$ cat config.mk
export PLATFORM = asap7
export DESIGN_NAME = hazard_ctrl_flat
export DESIGN_NICKNAME = d
export VERILOG_FILES = /design/src/rtl/hazard_ctrl_pkg.sv /design/src/rtl/hazard_ctrl_if.sv /design/src/rtl/hazard_ctrl_perf_cnt.sv /design/src/rtl/hazard_ctrl.sv /design/src/flat_wrapper.sv
export SDC_FILE = /design/constraint.sdc
export NUM_CORES = 1
export LEC_CHECK = 0
export ABC_AREA = 1
export BUFFER_PORTS_ARGS = -buffer_cell BUFx2_ASAP7_75t_R
export CORE_MARGIN = 0.75
export CORE_UTILIZATION = 36
export CORNER = BC
export CTS_CLUSTER_DIAMETER = 5
export DETAILED_ROUTE_END_ITERATION = 8
export REMOVE_ABC_BUFFERS = 1
export SLEW_MARGIN = 0
export SYNTH_ARGS = -nofsm -noshare
export SYNTH_HDL_FRONTEND = slang
export SYNTH_SLANG_ARGS = --single-unit
export TNS_END_PERCENT = 1
$ cat constraint.sdc
# times in ps, capacitances in fF
create_clock -name clk -period 470 [get_ports clk]
set_input_delay 94 -clock clk [delete_from_list [all_inputs] [get_ports clk]]
set_output_delay 94 -clock clk [all_outputs]
set_load 1 [all_outputs]
$ cat src/rtl/hazard_ctrl_pkg.sv
// Shared types and constants for the pipeline hazard sequencer.
// Imported by the interface, the sequencer and its counter block.
package hazard_ctrl_pkg;

  localparam int REG_ADDR_WIDTH = 5;
  localparam int HZ_CNT_WIDTH   = 32;

  typedef enum logic {
    S_RUN      = 1'b0,
    S_MDU_BUSY = 1'b1
  } hazard_state_e;

  // Hold/bubble pair for one pipeline register.
  typedef struct packed {
    logic stall;
    logic flush;
  } pipe_ctrl_t;

endpackage

$ cat src/rtl/hazard_ctrl_if.sv
// Hazard sources from the pipeline and per-stage stall/flush strobes back to it.
// The pipeline side is the master; the hazard sequencer is the slave.
interface hazard_ctrl_if;
  import hazard_ctrl_pkg::*;

  logic [REG_ADDR_WIDTH-1:0] id_rs1_addr;
  logic [REG_ADDR_WIDTH-1:0] id_rs2_addr;
  logic                      id_uses_rs1;
  logic                      id_uses_rs2;
  logic [REG_ADDR_WIDTH-1:0] id_ex_rd_addr;
  logic                      id_ex_mem_read;
  logic                      ex_mdu_start;
  logic                      mdu_done;
  logic                      ex_redirect;
  logic                      dmem_req;
  logic                      dmem_ready;

  logic pc_stall;
  logic if_id_stall;
  logic id_ex_stall;
  logic ex_mem_stall;
  logic mem_wb_stall;
  logic if_id_flush;
  logic id_ex_flush;
  logic ex_mem_flush;
  logic mem_wb_flush;

  modport master (
    output id_rs1_addr, id_rs2_addr, id_uses_rs1, id_uses_rs2,
           id_ex_rd_addr, id_ex_mem_read, ex_mdu_start, mdu_done,
           ex_redirect, dmem_req, dmem_ready,
    input  pc_stall, if_id_stall, id_ex_stall, ex_mem_stall, mem_wb_stall,
           if_id_flush, id_ex_flush, ex_mem_flush, mem_wb_flush
  );

  modport slave (
    input  id_rs1_addr, id_rs2_addr, id_uses_rs1, id_uses_rs2,
           id_ex_rd_addr, id_ex_mem_read, ex_mdu_start, mdu_done,
           ex_redirect, dmem_req, dmem_ready,
    output pc_stall, if_id_stall, id_ex_stall, ex_mem_stall, mem_wb_stall,
           if_id_flush, id_ex_flush, ex_mem_flush, mem_wb_flush
  );

endinterface

$ cat src/rtl/hazard_ctrl_perf_cnt.sv
// Stall/redirect statistics and the MDU watchdog for the hazard sequencer.
// Counters wrap; the watchdog flag is sticky until reset.
module hazard_ctrl_perf_cnt #(
  parameter int MDU_MAX_CYCLES = 64,
  parameter int CNT_WIDTH      = 32
) (
  input  logic                 clk,
  input  logic                 rst,
  input  logic                 stall_event,
  input  logic                 redirect_event,
  input  logic                 mdu_enter,
  input  logic                 mdu_busy,
  output logic [CNT_WIDTH-1:0] stall_cycles,
  output logic [CNT_WIDTH-1:0] redirect_count,
  output logic                 mdu_timeout
);

  localparam int WD_W = $clog2(MDU_MAX_CYCLES + 1);
  localparam logic [WD_W-1:0] WD_MAX  = WD_W'(MDU_MAX_CYCLES);
  localparam logic [WD_W-1:0] WD_LAST = WD_W'(MDU_MAX_CYCLES - 1);

  logic [WD_W-1:0] mdu_cnt;

  // NOTE: sequential state uses non-blocking assignments so every register
  // samples the pre-edge value of the others, independent of statement order.
  always_ff @(posedge clk or posedge rst) begin
    if (rst) begin
      stall_cycles   <= '0;
      redirect_count <= '0;
      mdu_cnt        <= '0;
      mdu_timeout    <= 1'b0;
    end else begin
      if (stall_event)    stall_cycles   <= stall_cycles + CNT_WIDTH'(1);
      if (redirect_event) redirect_count <= redirect_count + CNT_WIDTH'(1);

      // Saturates at the limit so a very long wait cannot wrap back below it.
      if (mdu_enter)
        mdu_cnt <= '0;
      else if (mdu_busy && mdu_cnt != WD_MAX)
        mdu_cnt <= mdu_cnt + WD_W'(1);

      if (mdu_busy && mdu_cnt == WD_LAST) mdu_timeout <= 1'b1;
    end
  end

endmodule

$ cat src/rtl/hazard_ctrl.sv
// Pipeline hazard sequencer: prioritised per-stage stall/flush strobes for
// data-memory waits, MUL/DIV occupancy, EX redirects and load-use hazards.
module hazard_ctrl
  import hazard_ctrl_pkg::*;
#(
  parameter int MDU_MAX_CYCLES = 64,
  parameter int CNT_WIDTH      = HZ_CNT_WIDTH
) (
  input  logic                 clk,
  input  logic                 rst,
  hazard_ctrl_if.slave         hz,
  output hazard_state_e        ctrl_state,
  output logic [CNT_WIDTH-1:0] stall_cycles,
  output logic [CNT_WIDTH-1:0] redirect_count,
  output logic                 mdu_timeout
);

  logic       dstall;
  logic       load_use;
  logic       mdu_stall;
  logic       mdu_enter;
  logic       mdu_release;
  logic       redirect_apply;
  logic       done_pending;
  logic       pc_hold;
  pipe_ctrl_t if_id_c, id_ex_c, ex_mem_c, mem_wb_c;

  assign dstall   = hz.dmem_req & ~hz.dmem_ready;
  assign load_use = hz.id_ex_mem_read && (hz.id_ex_rd_addr != '0) &&
                    ((hz.id_uses_rs1 && hz.id_ex_rd_addr == hz.id_rs1_addr) ||
                     (hz.id_uses_rs2 && hz.id_ex_rd_addr == hz.id_rs2_addr));

  // A same-cycle done (1-cycle op) never stalls; the release cycle lets EX advance.
  assign mdu_enter   = (ctrl_state == S_RUN) && hz.ex_mdu_start && !hz.mdu_done;
  assign mdu_release = (ctrl_state == S_MDU_BUSY) && (hz.mdu_done || done_pending) && !dstall;
  assign mdu_stall   = mdu_enter ||
                       ((ctrl_state == S_MDU_BUSY) && !(hz.mdu_done || done_pending));

  assign redirect_apply = !dstall && !mdu_stall && hz.ex_redirect;

  // NOTE: every signal gets a default at the top of always_comb so that no
  // branch can leave it unassigned and infer a latch.
  always_comb begin
    pc_hold  = 1'b0;
    if_id_c  = '0;
    id_ex_c  = '0;
    ex_mem_c = '0;
    mem_wb_c = '0;
    if (dstall) begin
      pc_hold        = 1'b1;
      if_id_c.stall  = 1'b1;
      id_ex_c.stall  = 1'b1;
      ex_mem_c.stall = 1'b1;
      mem_wb_c.flush = 1'b1;
    end else if (mdu_stall) begin
      pc_hold        = 1'b1;
      if_id_c.stall  = 1'b1;
      id_ex_c.stall  = 1'b1;
      ex_mem_c.flush = 1'b1;
    end else if (hz.ex_redirect) begin
      // The ID instruction is on the wrong path, so any load-use hit is moot.
      if_id_c.flush = 1'b1;
      id_ex_c.flush = 1'b1;
    end else if (load_use) begin
      pc_hold       = 1'b1;
      if_id_c.stall = 1'b1;
      id_ex_c.flush = 1'b1;
    end
  end

  // Strobes are forced quiet while reset is held, not just after the next edge.
  assign hz.pc_stall     = pc_hold        & ~rst;
  assign hz.if_id_stall  = if_id_c.stall  & ~rst;
  assign hz.id_ex_stall  = id_ex_c.stall  & ~rst;
  assign hz.ex_mem_stall = ex_mem_c.stall & ~rst;
  assign hz.mem_wb_stall = mem_wb_c.stall & ~rst;
  assign hz.if_id_flush  = if_id_c.flush  & ~rst;
  assign hz.id_ex_flush  = id_ex_c.flush  & ~rst;
  assign hz.ex_mem_flush = ex_mem_c.flush & ~rst;
  assign hz.mem_wb_flush = mem_wb_c.flush & ~rst;

  always_ff @(posedge clk or posedge rst) begin
    if (rst) begin
      ctrl_state   <= S_RUN;
      done_pending <= 1'b0;
    end else begin
      unique case (ctrl_state)
        S_RUN: begin
          if (mdu_enter) ctrl_state <= S_MDU_BUSY;
        end
        S_MDU_BUSY: begin
          if (mdu_release) begin
            ctrl_state   <= S_RUN;
            done_pending <= 1'b0;
          end else if (hz.mdu_done) begin
            // Result arrived while MEM was frozen; remember it until EX can move.
            done_pending <= 1'b1;
          end
        end
        default: ctrl_state <= S_RUN;
      endcase
    end
  end

  hazard_ctrl_perf_cnt #(
    .MDU_MAX_CYCLES(MDU_MAX_CYCLES),
    .CNT_WIDTH     (CNT_WIDTH)
  ) u_perf_cnt (
    .clk           (clk),
    .rst           (rst),
    .stall_event   (pc_hold),
    .redirect_event(redirect_apply),
    .mdu_enter     (mdu_enter),
    .mdu_busy      (ctrl_state == S_MDU_BUSY),
    .stall_cycles  (stall_cycles),
    .redirect_count(redirect_count),
    .mdu_timeout   (mdu_timeout)
  );

endmodule

$ cat src/flat_wrapper.sv
// flat-port wrapper written by rule: the top's interface ports become plain ports
module hazard_ctrl_flat import hazard_ctrl_pkg::*;
#(
  parameter int MDU_MAX_CYCLES = 64,
  parameter int CNT_WIDTH      = HZ_CNT_WIDTH
)
  (clk, rst, ctrl_state, stall_cycles, redirect_count, mdu_timeout, hz_id_rs1_addr, hz_id_rs2_addr, hz_id_uses_rs1, hz_id_uses_rs2, hz_id_ex_rd_addr, hz_id_ex_mem_read, hz_ex_mdu_start, hz_mdu_done, hz_ex_redirect, hz_dmem_req, hz_dmem_ready, hz_pc_stall, hz_if_id_stall, hz_id_ex_stall, hz_ex_mem_stall, hz_mem_wb_stall, hz_if_id_flush, hz_id_ex_flush, hz_ex_mem_flush, hz_mem_wb_flush);
  hazard_ctrl_if hz_i ();
  input  logic clk;
  input  logic rst;
  output hazard_state_e ctrl_state;
  output logic [CNT_WIDTH-1:0] stall_cycles;
  output logic [CNT_WIDTH-1:0] redirect_count;
  output logic mdu_timeout;
  input wire logic [$bits(hz_i.id_rs1_addr)-1:0] hz_id_rs1_addr;
  input wire logic [$bits(hz_i.id_rs2_addr)-1:0] hz_id_rs2_addr;
  input wire logic [$bits(hz_i.id_uses_rs1)-1:0] hz_id_uses_rs1;
  input wire logic [$bits(hz_i.id_uses_rs2)-1:0] hz_id_uses_rs2;
  input wire logic [$bits(hz_i.id_ex_rd_addr)-1:0] hz_id_ex_rd_addr;
  input wire logic [$bits(hz_i.id_ex_mem_read)-1:0] hz_id_ex_mem_read;
  input wire logic [$bits(hz_i.ex_mdu_start)-1:0] hz_ex_mdu_start;
  input wire logic [$bits(hz_i.mdu_done)-1:0] hz_mdu_done;
  input wire logic [$bits(hz_i.ex_redirect)-1:0] hz_ex_redirect;
  input wire logic [$bits(hz_i.dmem_req)-1:0] hz_dmem_req;
  input wire logic [$bits(hz_i.dmem_ready)-1:0] hz_dmem_ready;
  output wire logic [$bits(hz_i.pc_stall)-1:0] hz_pc_stall;
  output wire logic [$bits(hz_i.if_id_stall)-1:0] hz_if_id_stall;
  output wire logic [$bits(hz_i.id_ex_stall)-1:0] hz_id_ex_stall;
  output wire logic [$bits(hz_i.ex_mem_stall)-1:0] hz_ex_mem_stall;
  output wire logic [$bits(hz_i.mem_wb_stall)-1:0] hz_mem_wb_stall;
  output wire logic [$bits(hz_i.if_id_flush)-1:0] hz_if_id_flush;
  output wire logic [$bits(hz_i.id_ex_flush)-1:0] hz_id_ex_flush;
  output wire logic [$bits(hz_i.ex_mem_flush)-1:0] hz_ex_mem_flush;
  output wire logic [$bits(hz_i.mem_wb_flush)-1:0] hz_mem_wb_flush;
  assign hz_i.id_rs1_addr = hz_id_rs1_addr;
  assign hz_i.id_rs2_addr = hz_id_rs2_addr;
  assign hz_i.id_uses_rs1 = hz_id_uses_rs1;
  assign hz_i.id_uses_rs2 = hz_id_uses_rs2;
  assign hz_i.id_ex_rd_addr = hz_id_ex_rd_addr;
  assign hz_i.id_ex_mem_read = hz_id_ex_mem_read;
  assign hz_i.ex_mdu_start = hz_ex_mdu_start;
  assign hz_i.mdu_done = hz_mdu_done;
  assign hz_i.ex_redirect = hz_ex_redirect;
  assign hz_i.dmem_req = hz_dmem_req;
  assign hz_i.dmem_ready = hz_dmem_ready;
  assign hz_pc_stall = hz_i.pc_stall;
  assign hz_if_id_stall = hz_i.if_id_stall;
  assign hz_id_ex_stall = hz_i.id_ex_stall;
  assign hz_ex_mem_stall = hz_i.ex_mem_stall;
  assign hz_mem_wb_stall = hz_i.mem_wb_stall;
  assign hz_if_id_flush = hz_i.if_id_flush;
  assign hz_id_ex_flush = hz_i.id_ex_flush;
  assign hz_ex_mem_flush = hz_i.ex_mem_flush;
  assign hz_mem_wb_flush = hz_i.mem_wb_flush;
  hazard_ctrl #(.MDU_MAX_CYCLES(MDU_MAX_CYCLES), .CNT_WIDTH(CNT_WIDTH)) u_core (.clk(clk), .rst(rst), .hz(hz_i), .ctrl_state(ctrl_state), .stall_cycles(stall_cycles), .redirect_count(redirect_count), .mdu_timeout(mdu_timeout));
endmodule
# Yosys cells after proc, flatten, opt, wreduce, memory -nomap -nowiden

Index checks and enable logic that the tools add are counted.
Widths: inputs -> output; s select.

Flip-flop bits (word level): 74
Output and inout bits: 75
Logic and storage cells: 68

Add/subtract/negate cells: 3
Equality and inequality tests: 4
Multiplexer cells: 21
Bitwise operators: 10
Reduce and logical (&&, ||, !) cells: 24

Operator list:

| cell                  | number |
|---|---|
| $add 32x1->32 const B | 2 |
| $mux 1                | 18 |
| $mux 7                | 2 |
| $logic_and 1x1->1     | 13 |
| $eq 5x5->1            | 2 |
| $add 7x1->7 const B   | 1 |
| $and 1x1->1           | 7 |
| $eq 7x6->1 const B    | 1 |
| $ne 7x7->1 const B    | 1 |
| $reduce_bool 5->1     | 1 |
| $logic_not 1->1       | 4 |
| $reduce_bool 2->1     | 2 |
| $logic_or 1x1->1      | 3 |
| $not 1->1             | 3 |
| $pmux 1 s2            | 1 |
| $reduce_and 2->1      | 1 |

# Logic depth before layout (Yosys ltp)

Gate-level depths: netlist of run 1.

Depth after elaboration: 9
Mapped depth: 9
Gate-level depth less buffers: 9

# Modules after synthesis

A second synthesis of run 1 with hierarchy kept.

Cells, all modules: 552
Area total of the unflattened synthesis: 75.481 um^2

Modules (own cells, without submodules):

| module               | times used | cells an instance | area each (um^2) | seq. area each (um^2) |
|---|---|---|---|---|
| hazard_ctrl_perf_cnt | 1          | 497               | 69.124           | 27.294 |
| hazard_ctrl          | 1          | 55                | 6.357            | 0.758 |

# Least setup slack after synthesis of run 1

No wires, ideal clock.

Path kind: input to output
Start: input rst
End: output hz_mem_wb_flush
Data arrival time: 323.8 ps
Data required time: 376.0 ps
Path slack: 52.2 ps
Stages on the path: 3
Path buffers: 1
Cells stage by stage: INVx1 AND3x1 BUFx2

Cells in the longest elaborated chain, start to end: 2

Ends and longest elaborated chain:

| element            | line               | source |
|---|---|---|
| start: declaration | flat_wrapper.sv:10 | `input logic rst;` |
| $not 1->1          | --                 |  |
| $and 1x1->1        | --                 |  |
| end: declaration   | flat_wrapper.sv:34 | `output wire logic [$bits(hz_i.mem_wb_flush)-1:0] hz_mem_wb_flush;` |

No other way between the ends.

# Worst setup path in the final report of run 1

Start: input hz_mdu_done
End: output hz_pc_stall

Cells in the longest elaborated chain, start to end: 7

Ends and longest elaborated chain:

| element            | line               | source |
|---|---|---|
| start: declaration | flat_wrapper.sv:22 | `input wire logic [$bits(hz_i.mdu_done)-1:0] hz_mdu_done;` |
| $logic_or 1x1->1   | hazard_ctrl.sv:37  | `((ctrl_state == S_MDU_BUSY) && !(hz.mdu_done \|\| done_pending));` |
| $logic_not 1->1    | hazard_ctrl.sv:37  |  |
| $logic_and 1x1->1  | hazard_ctrl.sv:37  |  |
| $logic_or 1x1->1 * | hazard_ctrl.sv:36  | `assign mdu_stall = mdu_enter \|\|` |
| $mux 1 *           | hazard_ctrl.sv:55  | `end else if (mdu_stall) begin` |
| $mux 1 *           | hazard_ctrl.sv:49  | `if (dstall) begin` |
| $and 1x1->1 *      | hazard_ctrl.sv:72  | `assign hz.pc_stall = pc_hold & ~rst;` |
| end: declaration   | flat_wrapper.sv:26 | `output wire logic [$bits(hz_i.pc_stall)-1:0] hz_pc_stall;` |

Mark *: on every way between the ends. The rest lies on a longest branch, timed or not.

==> impl_metrics.json, run 1 <==
{
  "outcome": "complete, no violations",
  "clkPwrFrac_pct": 20.7,
  "finalHoldViolations": 0,
  "drt-m2-wl_um": 551,
  "timing.fmax_mhz": 2930,
  "ant_nets": 0,
  "gp_congestion": 0.560,
  "synth_cells": 548,
  "startpoint_type": "input pin",
  "p_sw_uw": 367,
  "p_int_uw": 544,
  "crit_chain": "BUFx2, INVx1, AND3x4, NOR2x2, NAND3x2, OAI21x1, NOR2x1, BUFx2",
  "min_period_over_period_pct": 72.7,
  "tightest_slew_ps": 202,
  "finalNetCount": 746,
  "drt-total-wl_um": 1370,
  "cp-endpoint": "hz_pc_stall",
  "firstDrtPassIters": 4,
  "yosysWarnings": 1,
  "p_comb_share_pct": 43.2,
  "cts_max_level": 3,
  "drv_cap": 0,
  "cts_resized": 0,
  "setup.worst_path.class": "input pin to primary output",
  "crit_cells": 8,
  "vias": 4902,
  "post-cts-setup-buffers": 0,
  "antenna_cells": 0,
  "syn_avg_cell_area_um2": 0.136,
  "rsz0062_at_grt": "no",
  "dr_wl_m3_um": 656,
  "power_leakage_nw": 46.6,
  "dieWidth_um": 15.9,
  "grt_pass1_vias": 4838,
  "die_height_um": 15.9,
  "slew_headroom_pct": 37.0,
  "finalSetupViolCount": 0,
  "synthDistinctLibCells": 36,
  "cts_hold_buf": 0,
  "reg2reg_setup_slack_ps": 147,
  "crit_path_start": "hz_mdu_done",
  "clk_latency_ps": 48,
  "min_period_ps": 341,
  "area_growth_pct": 19.1,
  "rr_worst_depth": 8,
  "worstSetupEndpointType": "primary output",
  "path_delay_family": "simple AND/OR/NAND/NOR gates",
  "route.detailed.drc": 0,
  "skew_ps": 3.32,
  "crit_slowest_cell": "NAND3x2",
  "core_um2": 206,
  "synth-seq-cells": 74,
  "grt_remaining_overflow": 0,
  "finish.utilization_pct": 43.3,
  "slowest_delay_ps": 38,
  "cp_max_fo": 18,
  "r2r-end": "u_core.u_perf_cnt.stall_cycles[21]",
  "drive_above_1_share_pct": 31.7,
  "setup_tns_ps": 0,
  "cp.required_ps": 376,
  "numCtsBuffers": 9,
  "dieArea_um2": 253,
  "track_usage_pct": 6.88,
  "drv_slew": 0,
  "irDropWorstVdd_v": 0.00211,
  "drt_first_iter_violations": 88,
  "start_util_pct": 36.3,
  "wl_m4_um": 107,
  "syn_area_um2": 74.7,
  "pin_count": 100,
  "power_density_nw_per_um2": 10200,
  "crit_arrival_ps": 247,
  "tritoncts": "done",
  "via_per_inst": 5.89,
  "cp_common_cell": "BUFx2",
  "clockBufferDepth": 2,
  "fp-row-count": 53,
  "dpl.hpwl_um": 1060,
  "wl_per_cell_um": 1.64,
  "cts.sinks": 74,
  "r2r-start": "u_core.ctrl_state",
  "grt_pass1_wl_um": 2240,
  "portBuffers": 98,
  "crit_buf_inv": 3,
  "swShare_pct": 40.3,
  "synth-seq-area-share_pct": 37.6,
  "path_clk_slew_ps": 19,
  "seq_power_share_pct": 36.1,
  "min_path_type": "flop to flop",
  "root_buffer": "BUFx4",
  "grt_max_degree": 54
}
-- worst reg2reg max path, delay by kind of cell (launching register included) --
family / cells / stage delay, ps
buffers and inverters: 2 / 65
DFF: 1 / 56
xor gates and xnor gates: 1 / 29
and+or+nand+nor: 4 / 138
AOI/OAI and AO/OA: 1 / 22
-- cells in the final DEF (no fill, tap or decap), types with 4 or more instances in the layout --
cell type    Yosys  routed
XOR2x2          59      59
BUFx4            0       9
NAND3x1         19      19
AOI21x1          6       6
AND3x1          33      33
NOR2x1          76      76
INVx2            3       4
XOR2x1           5       5
AND2x2          29      29
INVx1           96      95
NAND2x1         55      55
DFFASRHQNx1     74      74
AO21x1          18      18
OAI21x1         23      23
NOR2x2           7       7
NOR3x1           6       6
OA21x2           4       4
BUFx2            5      98
TIEHIx1          1      74
-- cells in the mapped netlist --
cell	number	area share, %
INVx1	96	5.6
NOR2x1	76	8.9
DFFASRHQNx1	74	38
XOR2x2	59	13
NAND2x1	55	6.4
AND3x1	33	3.9
AND2x2	29	3.4
OAI21x1	23	3.6
NAND3x1	19	4.1
AO21x1	18	2.1
NOR2x2	7	1.4
AOI21x1	6	0.94
NOR3x1	6	1.3
BUFx2	5	0.49
XOR2x1	5	1.2
OA21x2	4	0.55
AND4x1	3	0.41
INVx2	3	0.23
OR4x1	3	0.41
AND3x4	2	0.55
BUFx12f	2	0.70
BUFx4f	2	0.31
INVx3	2	0.20
NOR3x2	2	0.78
OA211x2	2	0.31
OR2x2	2	0.23
AO32x1	1	0.16
AOI211x1	1	0.23
AOI221x1	1	0.27
AOI22x1	1	0.20
BUFx3	1	0.12
BUFx6f	1	0.20
NAND3x2	1	0.39
OR5x1	1	0.16
TIEHIx1	1	0.059
TIELOx1	1	0.059
-- cells by family (layout without fill, tap and decap cells) --
| kind of cell | count (synthesis) | count (layout) | synth area share [%] |
|---|---|---|---|
| AOI/OAI and AO/OA | 57 | 57 | 8.35 |
| xor gates and xnor gates | 64 | 64 | 13.8 |
| buffers and inverters | 112 | 217 | 7.87 |
| DFF | 74 | 74 | 37.6 |
| other | 2 | 75 | 0.117 |
| and+or+nand+nor | 239 | 239 | 32.3 |
-- registers in the layout, indices dropped and copies added, names as in the netlist --
name,cells
u_core.u_perf_cnt.redirect_count,32
u_core.u_perf_cnt.stall_cycles,32
u_core.done_pending,1
u_core.u_perf_cnt.mdu_timeout,1
u_core.u_perf_cnt.mdu_cnt,7
u_core.ctrl_state,1
-- area by class of cell --
type                       instances  area (µm²)
clock buffer                      12        1.62
clock inverter                     4       0.365
fill                            1068         117
inverter                         101        4.53
multi-input combinational        360        40.7
sequential                        74        28.1
tap                              106        3.09
tie                               75        3.28
timing repair buffer             100        7.32
-- power groups by stage --
| stage | logic (mW) | clock network (mW) | registers, mW |
|---|---|---|---|
| floorplan | 0.309 | 0 | 0.329 |
| global placement | 0.393 | 0 | 0.334 |
| detailed placement | 0.396 | 0 | 0.335 |
| CTS | 0.398 | 0.192 | 0.329 |
| global route | 0.415 | 0.200 | 0.333 |
| finish | 0.394 | 0.188 | 0.329 |
-- per-stage QoR --
stage | worst slack [ps] | hold slack [ps] | instances | total power, mW | instance area [µm²]
floorplan | 13.7 | 36.0 | 610 | 0.638 | 76.5
global placement | 114 | 38.1 | 816 | 0.727 | 87.0
detailed placement | 110 | 38.3 | 816 | 0.731 | 87.0
CTS | 127 | 38.7 | 832 | 0.920 | 88.9
global route | 120 | 40.1 | 832 | 0.948 | 88.9
finish | 129 | 37.9 | 832 | 0.911 | 88.9
-- how the worst min path moves through the flow --
stage / end / cells past startpoint / slack, ps / from
floorplan: u_core.u_perf_cnt.mdu_timeout / 1 / 36 / u_core.u_perf_cnt.mdu_timeout
global placement: u_core.u_perf_cnt.mdu_timeout / 1 / 38 / u_core.u_perf_cnt.mdu_timeout
detailed placement: u_core.u_perf_cnt.mdu_timeout / 1 / 38 / u_core.u_perf_cnt.mdu_timeout
CTS: u_core.u_perf_cnt.mdu_timeout / 1 / 39 / u_core.u_perf_cnt.mdu_timeout
global route: u_core.u_perf_cnt.mdu_timeout / 1 / 40 / u_core.u_perf_cnt.mdu_timeout
finish: u_core.u_perf_cnt.mdu_timeout / 1 / 38 / u_core.u_perf_cnt.mdu_timeout
-- routing by layer --
layer  GRT usage [%]  part of all wire, %  up-vias
M7                 0                    0        -
M6                 0                    0        0
M5              2.23                  3.6        0
M4              2.64                  7.8       58
M3              13.7                   48      202
M2              15.1                   40     2706
M1                 -                    -     1936
No activity file was read; power rests on OpenSTA's default activity.
==> run 2: changes to the inputs <==
--- a/config.mk
+++ b/config.mk
@@ -5,7 +5,7 @@
 export SDC_FILE = /design/constraint.sdc
 export NUM_CORES = 1
 export LEC_CHECK = 0
-export ABC_AREA = 1
+export ABC_AREA = 0
 export BUFFER_PORTS_ARGS = -buffer_cell BUFx2_ASAP7_75t_R
 export CORE_MARGIN = 0.75
 export CORE_UTILIZATION = 36
==> constraint.sdc (replaced) <==
# times in ps, capacitances in fF
create_clock -name clk -period 360 [get_ports clk]
set_input_delay 72 -clock clk [delete_from_list [all_inputs] [get_ports clk]]
set_output_delay 72 -clock clk [all_outputs]
set_load 1 [all_outputs]
==> run 2 against run 1 <==
Utilization grew 3.0 points. Clock skew shrank 0.26 ps. Sequential power up 12%. Synthesized cell count down 30%. Cell area fell by 18%. Sequential share of layout area rose by 6.9 points. Combinational power fell by 34%. Worst setup slack worse by 81 ps. Clock power grew 30%. Total power decreased by 4.3%. Global-route usage is essentially flat.
==> impl_metrics.json, run 2 <==
{
  "cts_hold_buf": 0,
  "synth_fa_ha_area_share_pct": 0,
  "post-cts-setup-buffers": 0,
  "synth-seq-cells": 74,
  "drt_first_iter_violations": 95,
  "grt_pass1_vias": 3829,
  "clk_latency_ps": 47,
  "pin_count": 100,
  "min_period_over_period_pct": 86.9,
  "synth_compound_area_share_pct": 5.78,
  "async_flop_share_pct": 100,
  "finalSetupViolCount": 0,
  "swShare_pct": 31.4,
  "root_buffer": "BUFx4",
  "clkPwrFrac_pct": 28.1,
  "core_um2": 158,
  "drv_cap": 0,
  "portBuffers": 98,
  "finish.utilization_pct": 46.2,
  "synth_comb_area_leader": "simple AND/OR/NAND/NOR gates",
  "setup_tns_ps": 0,
  "via_per_inst": 6.10,
  "irDropWorstVdd_v": 0.00241,
  "placed_cells": 640,
  "timing.fmax_mhz": 3200,
  "synth_xor_xnor_area_share_pct": 17.9,
  "cts_max_level": 3,
  "finalWorstSetupSlack_ps": 47.3,
  "wl_m4_um": 102,
  "skew_ps": 3.06,
  "syn_area_um2": 58.3,
  "worstSetupEndpointType": "primary output",
  "start_util_pct": 37.0,
  "yosysMostFrequentCell": "INVx1",
  "cts.sinks": 74,
  "drv_slew": 0,
  "crit_arrival_ps": 241,
  "final_cell_area_um2": 72.9,
  "min_path_type": "flop to flop",
  "yosysWarnings": 1,
  "area_growth_pct": 25.1,
  "rsz0062_at_grt": "no",
  "mostFrequentLayoutCells": "BUFx2 (100), INVx1 (75), DFFASRHQNx1 (74), TIEHIx1 (74), XNOR2x2 (63)",
  "ys_top_cells_by_area": "DFFASRHQNx1 (48%), XNOR2x2 (17%), INVx1 (5.7%)",
  "fin_cells": 656,
  "dieWidth_um": 14.2,
  "antenna_cells": 0,
  "finalHoldWorstSlack_ps": 41.9,
  "ys.flop_type": "DFFASRHQNx1",
  "synth_top_area_share_pct": 48.1,
  "cts_resized": 0,
  "vias": 4002,
  "clockBufferDepth": 2,
  "grt_remaining_overflow": 0,
  "crit_chain": "AND2x2, AO21x1, AO221x1, BUFx3, NOR2x1, BUFx2",
  "dpl.hpwl_um": 811,
  "finalNetCount": 584,
  "synth_simple_gate_area_share_pct": 20.8,
  "drt-total-wl_um": 1070,
  "synth-seq-area-share_pct": 48.1,
  "tightest_slew_ps": 109,
  "track_usage_pct": 6.89,
  "finalHoldViolations": 0,
  "synthDistinctLibCells": 32,
  "crit_slowest_cell": "DFFASRHQNx1",
  "wl_per_cell_um": 1.64,
  "reg.largest.list": "u_core.u_perf_cnt.redirect_count: 32 flops, u_core.u_perf_cnt.stall_cycles: 32 flops, u_core.u_perf_cnt.mdu_cnt: 7 flops",
  "dr_wl_m3_um": 502,
  "power_leakage_nw": 37.9,
  "p_comb_share_pct": 29.7,
  "firstDrtPassIters": 4,
  "p_int_uw": 598,
  "slew_headroom_pct": 65.9,
  "path_clk_slew_ps": 16,
  "dieArea_um2": 202,
  "syn_avg_cell_area_um2": 0.152,
  "dpl_worst_slack_ps": 83.1,
  "grt_max_degree": 43,
  "dpl_cell_area_um2": 70.8,
  "numCtsBuffers": 9,
  "cp.required_ps": 288,
  "setup.worst_path.class": "flop to primary output",
  "synth_area_leader_cell": "DFFASRHQNx1",
  "drive_above_1_share_pct": 39.4,
  "slowest_delay_ps": 64,
  "seq_power_share_pct": 42.2,
  "synth_common_cells": "INVx1 (76), DFFASRHQNx1 (74), XNOR2x2 (63), OR3x1 (21), NOR2x1 (18)",
  "drt-m2-wl_um": 415,
  "die_height_um": 14.2,
  "min_period_ps": 313,
  "gp_congestion": 0.556,
  "cp_max_fo": 10,
  "finalPower_uw": 872,
  "fp-row-count": 46,
  "final_common_cell": "BUFx2",
  "synth_cells": 384,
  "power_density_nw_per_um2": 12000,
  "ant_nets": 0,
  "p_sw_uw": 274,
  "startpoint_type": "flop",
  "route.detailed.drc": 0,
  "outcome": "complete, no violations",
  "tritoncts": "done",
  "grt_pass1_wl_um": 1760
}
## run 2: changes by cell type after synthesis, sizes merged, moves of 7 or more
| cell | previous run | this run |
|---|---|---|
| NAND2 | 55 | 3 |
| OAI21 | 23 | 6 |
| INV | 101 | 77 |
| AND2 | 29 | 13 |
| XOR2 | 64 | 1 |
| OR4 | 3 | 19 |
| OR2 | 2 | 9 |
| XNOR2 | 0 | 64 |
| NAND3 | 20 | 0 |
| OR5 | 1 | 13 |
| OR3 | 0 | 25 |
| NOR2 | 83 | 18 |
| AND3 | 35 | 10 |
| AO21 | 18 | 8 |
## run 2: cell type report
cell class | count | area (µm²)
repair buffers | 102 | 7.49
tie cells | 75 | 3.28
multi-input cells | 220 | 25.9
flip-flops and latches | 74 | 28.1
fillers | 814 | 84.7
well taps | 92 | 2.68
clock buffers | 16 | 2.06
inverters | 77 | 3.40
## run 2: cell families after synthesis
group | Yosys count
buf+inv | 88
compound gates | 31
xor+xnor | 65
other cells | 2
simple gates | 124
flops | 74
## run 2: final timing paths
| check | from | end | slack (ps) | depth (start not counted) |
|---|---|---|---|---|
| min in group asynchronous | rst | u_core.u_perf_cnt.stall_cycles[6] | 57 | 3 |
| max | u_core.ctrl_state | hz_if_id_flush | 47 | 6 |
| min | u_core.u_perf_cnt.redirect_count[24] | u_core.u_perf_cnt.redirect_count[24] | 42 | 1 |
| max reg2reg | u_core.u_perf_cnt.stall_cycles[1] | u_core.u_perf_cnt.stall_cycles[28] | 84 | 6 |
| min reg2reg | u_core.u_perf_cnt.redirect_count[24] | u_core.u_perf_cnt.redirect_count[24] | 42 | 1 |
| max in group asynchronous | rst | u_core.u_perf_cnt.redirect_count[23] | 269 | 3 |
## run 2: power groups by stage
stage | registers, mW | logic [mW] | clock network [mW]
after floorplan | 0.368 | 0.189 | 0
after global placement | 0.374 | 0.258 | 0
after detailed placement | 0.374 | 0.261 | 0
after CTS | 0.368 | 0.261 | 0.251
after global routing | 0.371 | 0.274 | 0.261
final | 0.368 | 0.259 | 0.245
## run 2: routing by layer
layer  vias up  part of all wire, %  GRT usage, %
M3         230                   47          12.9
M4          58                  9.5          2.82
M5           0                  4.9          3.41
M7           -                    0             0
M2        2196                   39          14.8
M1        1518                    -             -
M6           0                    0             0
## run 2: worst max-delay path: cells and delay by family, from the launching register on
kind,cells,cell delay (ps)
flops,1,64
compound gates,2,49
simple gates,2,38
buf+inv,2,41
==> run 3: changes to the inputs <==
--- a/config.mk
+++ b/config.mk
@@ -8,7 +8,7 @@
 export ABC_AREA = 0
 export BUFFER_PORTS_ARGS = -buffer_cell BUFx2_ASAP7_75t_R
 export CORE_MARGIN = 0.75
-export CORE_UTILIZATION = 36
+export CORE_UTILIZATION = 38
 export CORNER = BC
 export CTS_CLUSTER_DIAMETER = 5
 export DETAILED_ROUTE_END_ITERATION = 8
==> run 3 against run 2 <==
Total power is 4.5% lower. Die area is 4.7% lower. Fmax is 1.1% higher. Clock-buffer cell count is 5 lower. Worst setup slack better by 3.5 ps. Sequential power hardly changed. Non-clock buffer count is 1 lower. Final cell count is 0.61% lower. Largest power group unchanged. Highest routed layer unchanged.
==> impl_metrics.json, run 3 (synthesis gave the netlist of run 2 again) <==
{
  "dieWidth_um": 13.9,
  "power_density_nw_per_um2": 11500,
  "fp-row-count": 45,
  "vias": 3866,
  "finalNetCount": 583,
  "firstDrtPassIters": 3,
  "outcome": "complete, no violations",
  "dpl.hpwl_um": 807,
  "cts.sinks": 74,
  "gp_congestion": 0.557,
  "antenna_cells": 0,
  "crit_arrival_ps": 237,
  "grtUsagem2_pct": 15.0,
  "track_usage_pct": 7.04,
  "post-cts-setup-buffers": 0,
  "drt_first_iter_violations": 96,
  "ant_nets": 0,
  "grt_remaining_overflow": 0,
  "reg.largest.list": "u_core.u_perf_cnt.redirect_count: 32 flops, u_core.u_perf_cnt.stall_cycles: 32 flops, u_core.u_perf_cnt.mdu_cnt: 7 flops",
  "min_period_ps": 309,
  "skew_ps": 3.11,
  "fin_cells": 652,
  "dieArea_um2": 193,
  "final_common_cell": "BUFx2",
  "min_path_type": "flop to flop",
  "cts_resized": 0,
  "clk_latency_ps": 47,
  "die_height_um": 13.9,
  "fill_cells": 777,
  "slew_headroom_pct": 67.4,
  "cp_max_fo": 13,
  "clockBufferDepth": 2,
  "p_comb_share_pct": 31.0,
  "cp.required_ps": 288,
  "dpl_worst_slack_ps": 61.6,
  "seq_power_share_pct": 44.1,
  "pin_count": 100,
  "grt_max_degree": 43,
  "drv_cap": 0,
  "area_growth_pct": 24.1,
  "timing.fmax_mhz": 3230,
  "cts_hold_buf": 0,
  "drv_slew": 0,
  "grt.busiest_layer": "M2",
  "power_leakage_nw": 37.4,
  "tritoncts": "done",
  "worstSetupEndpointType": "primary output",
  "drive_above_1_share_pct": 39.1,
  "grt_use_m3_pct": 13.4,
  "drt-total-wl_um": 1070,
  "route.detailed.drc": 0,
  "wl_per_cell_um": 1.63,
  "numCtsBuffers": 9,
  "p_int_uw": 553,
  "mostFrequentLayoutCells": "BUFx2 (98), INVx1 (75), DFFASRHQNx1 (74), TIEHIx1 (74), XNOR2x2 (63)",
  "portBuffers": 98,
  "root_buffer": "BUFx4",
  "clkPwrFrac_pct": 24.9,
  "finalWorstSetupSlack_ps": 50.8,
  "via_per_inst": 5.93,
  "irDropWorstVdd_v": 0.00250,
  "min_period_over_period_pct": 85.9,
  "use_m4_pct": 3.23,
  "finalSetupViolCount": 0,
  "finalHoldViolations": 0,
  "p_sw_uw": 279,
  "setup.worst_path.class": "flop to primary output",
  "start_util_pct": 38.8,
  "path_clk_slew_ps": 17,
  "grt_pass1_wl_um": 1740,
  "tightest_slew_ps": 104,
  "core_um2": 150,
  "grt_pass1_vias": 3750,
  "placed_cells": 637,
  "cts_max_level": 3,
  "rsz0062_at_grt": "no",
  "startpoint_type": "flop",
  "swShare_pct": 33.6
}
## run 3: cell types whose count changed in the layout (fill, tap and decap cells not counted)
cell	change
INVx4	+1
BUFx8	-2
INVx3	+3
BUFx2	-2
BUFx12	-1
BUFx3	-1
## run 3: path summary, 6_finish.rpt
kind / startpoint / endpoint / slack, ps / cells after the start
max: u_core.ctrl_state / hz_if_id_flush / 51 / 5
min: u_core.u_perf_cnt.redirect_count[24] / u_core.u_perf_cnt.redirect_count[24] / 41 / 1
max reg2reg: u_core.ctrl_state / u_core.u_perf_cnt.redirect_count[25] / 72 / 6
min in group asynchronous: rst / u_core.u_perf_cnt.stall_cycles[7] / 59 / 3
max in group asynchronous: rst / u_core.u_perf_cnt.redirect_count[31] / 268 / 3
min reg2reg: u_core.u_perf_cnt.redirect_count[24] / u_core.u_perf_cnt.redirect_count[24] / 41 / 1
## run 3: per-stage QoR
stage	util (%)	total power, mW	hold WS, ps	area (µm²)	setup TNS, ps
final	48.1	0.832	41.0	72.3	0
after global routing	48.1	0.867	42.0	72.3	0
after CTS	48.1	0.841	40.5	72.3	0
after detailed placement	47.0	0.634	40.4	70.7	0
after global placement	47.0	0.631	40.2	70.7	0
after floorplan	-	0.556	38.8	60.6	-16.0
## run 3: final cells by class
class | count | area, µm² | share of cell area [%]
flip-flops and latches | 74 | 28.1 | 38.8
multi-input cells | 220 | 25.9 | 35.8
repair buffers | 101 | 7.41 | 10.2
inverters | 77 | 3.40 | 4.70
tie cells | 75 | 3.28 | 4.54
well taps | 90 | 2.62 | 3.63
clock buffers | 11 | 1.33 | 1.83
clock inverters | 4 | 0.306 | 0.423
## run 3: power groups by stage
stage          Clock [mW]  Combinational, mW  Sequential [mW]
5_1_grt             0.224              0.272            0.371
4_1_cts             0.213              0.260            0.367
2_1_floorplan           0              0.189            0.368
3_3_place_gp            0              0.257            0.373
6_report            0.208              0.258            0.367
3_5_place_dp            0              0.260            0.374
## run 3: worst max-delay path, stage by stage, from the launching register on
cell and delay, ps:
DFFASRHQNx1 63, INVx2 23, AO21x1 19, AO221x1 52, NOR2x1 14, BUFx2 17
## run 3: routing by layer
metal / wire length (µm) / share of wire, %
M2: 430 / 40
M6: 0 / 0
M5: 43 / 4.0
M7: 0 / 0
M4: 96 / 9.0
M3: 494 / 46
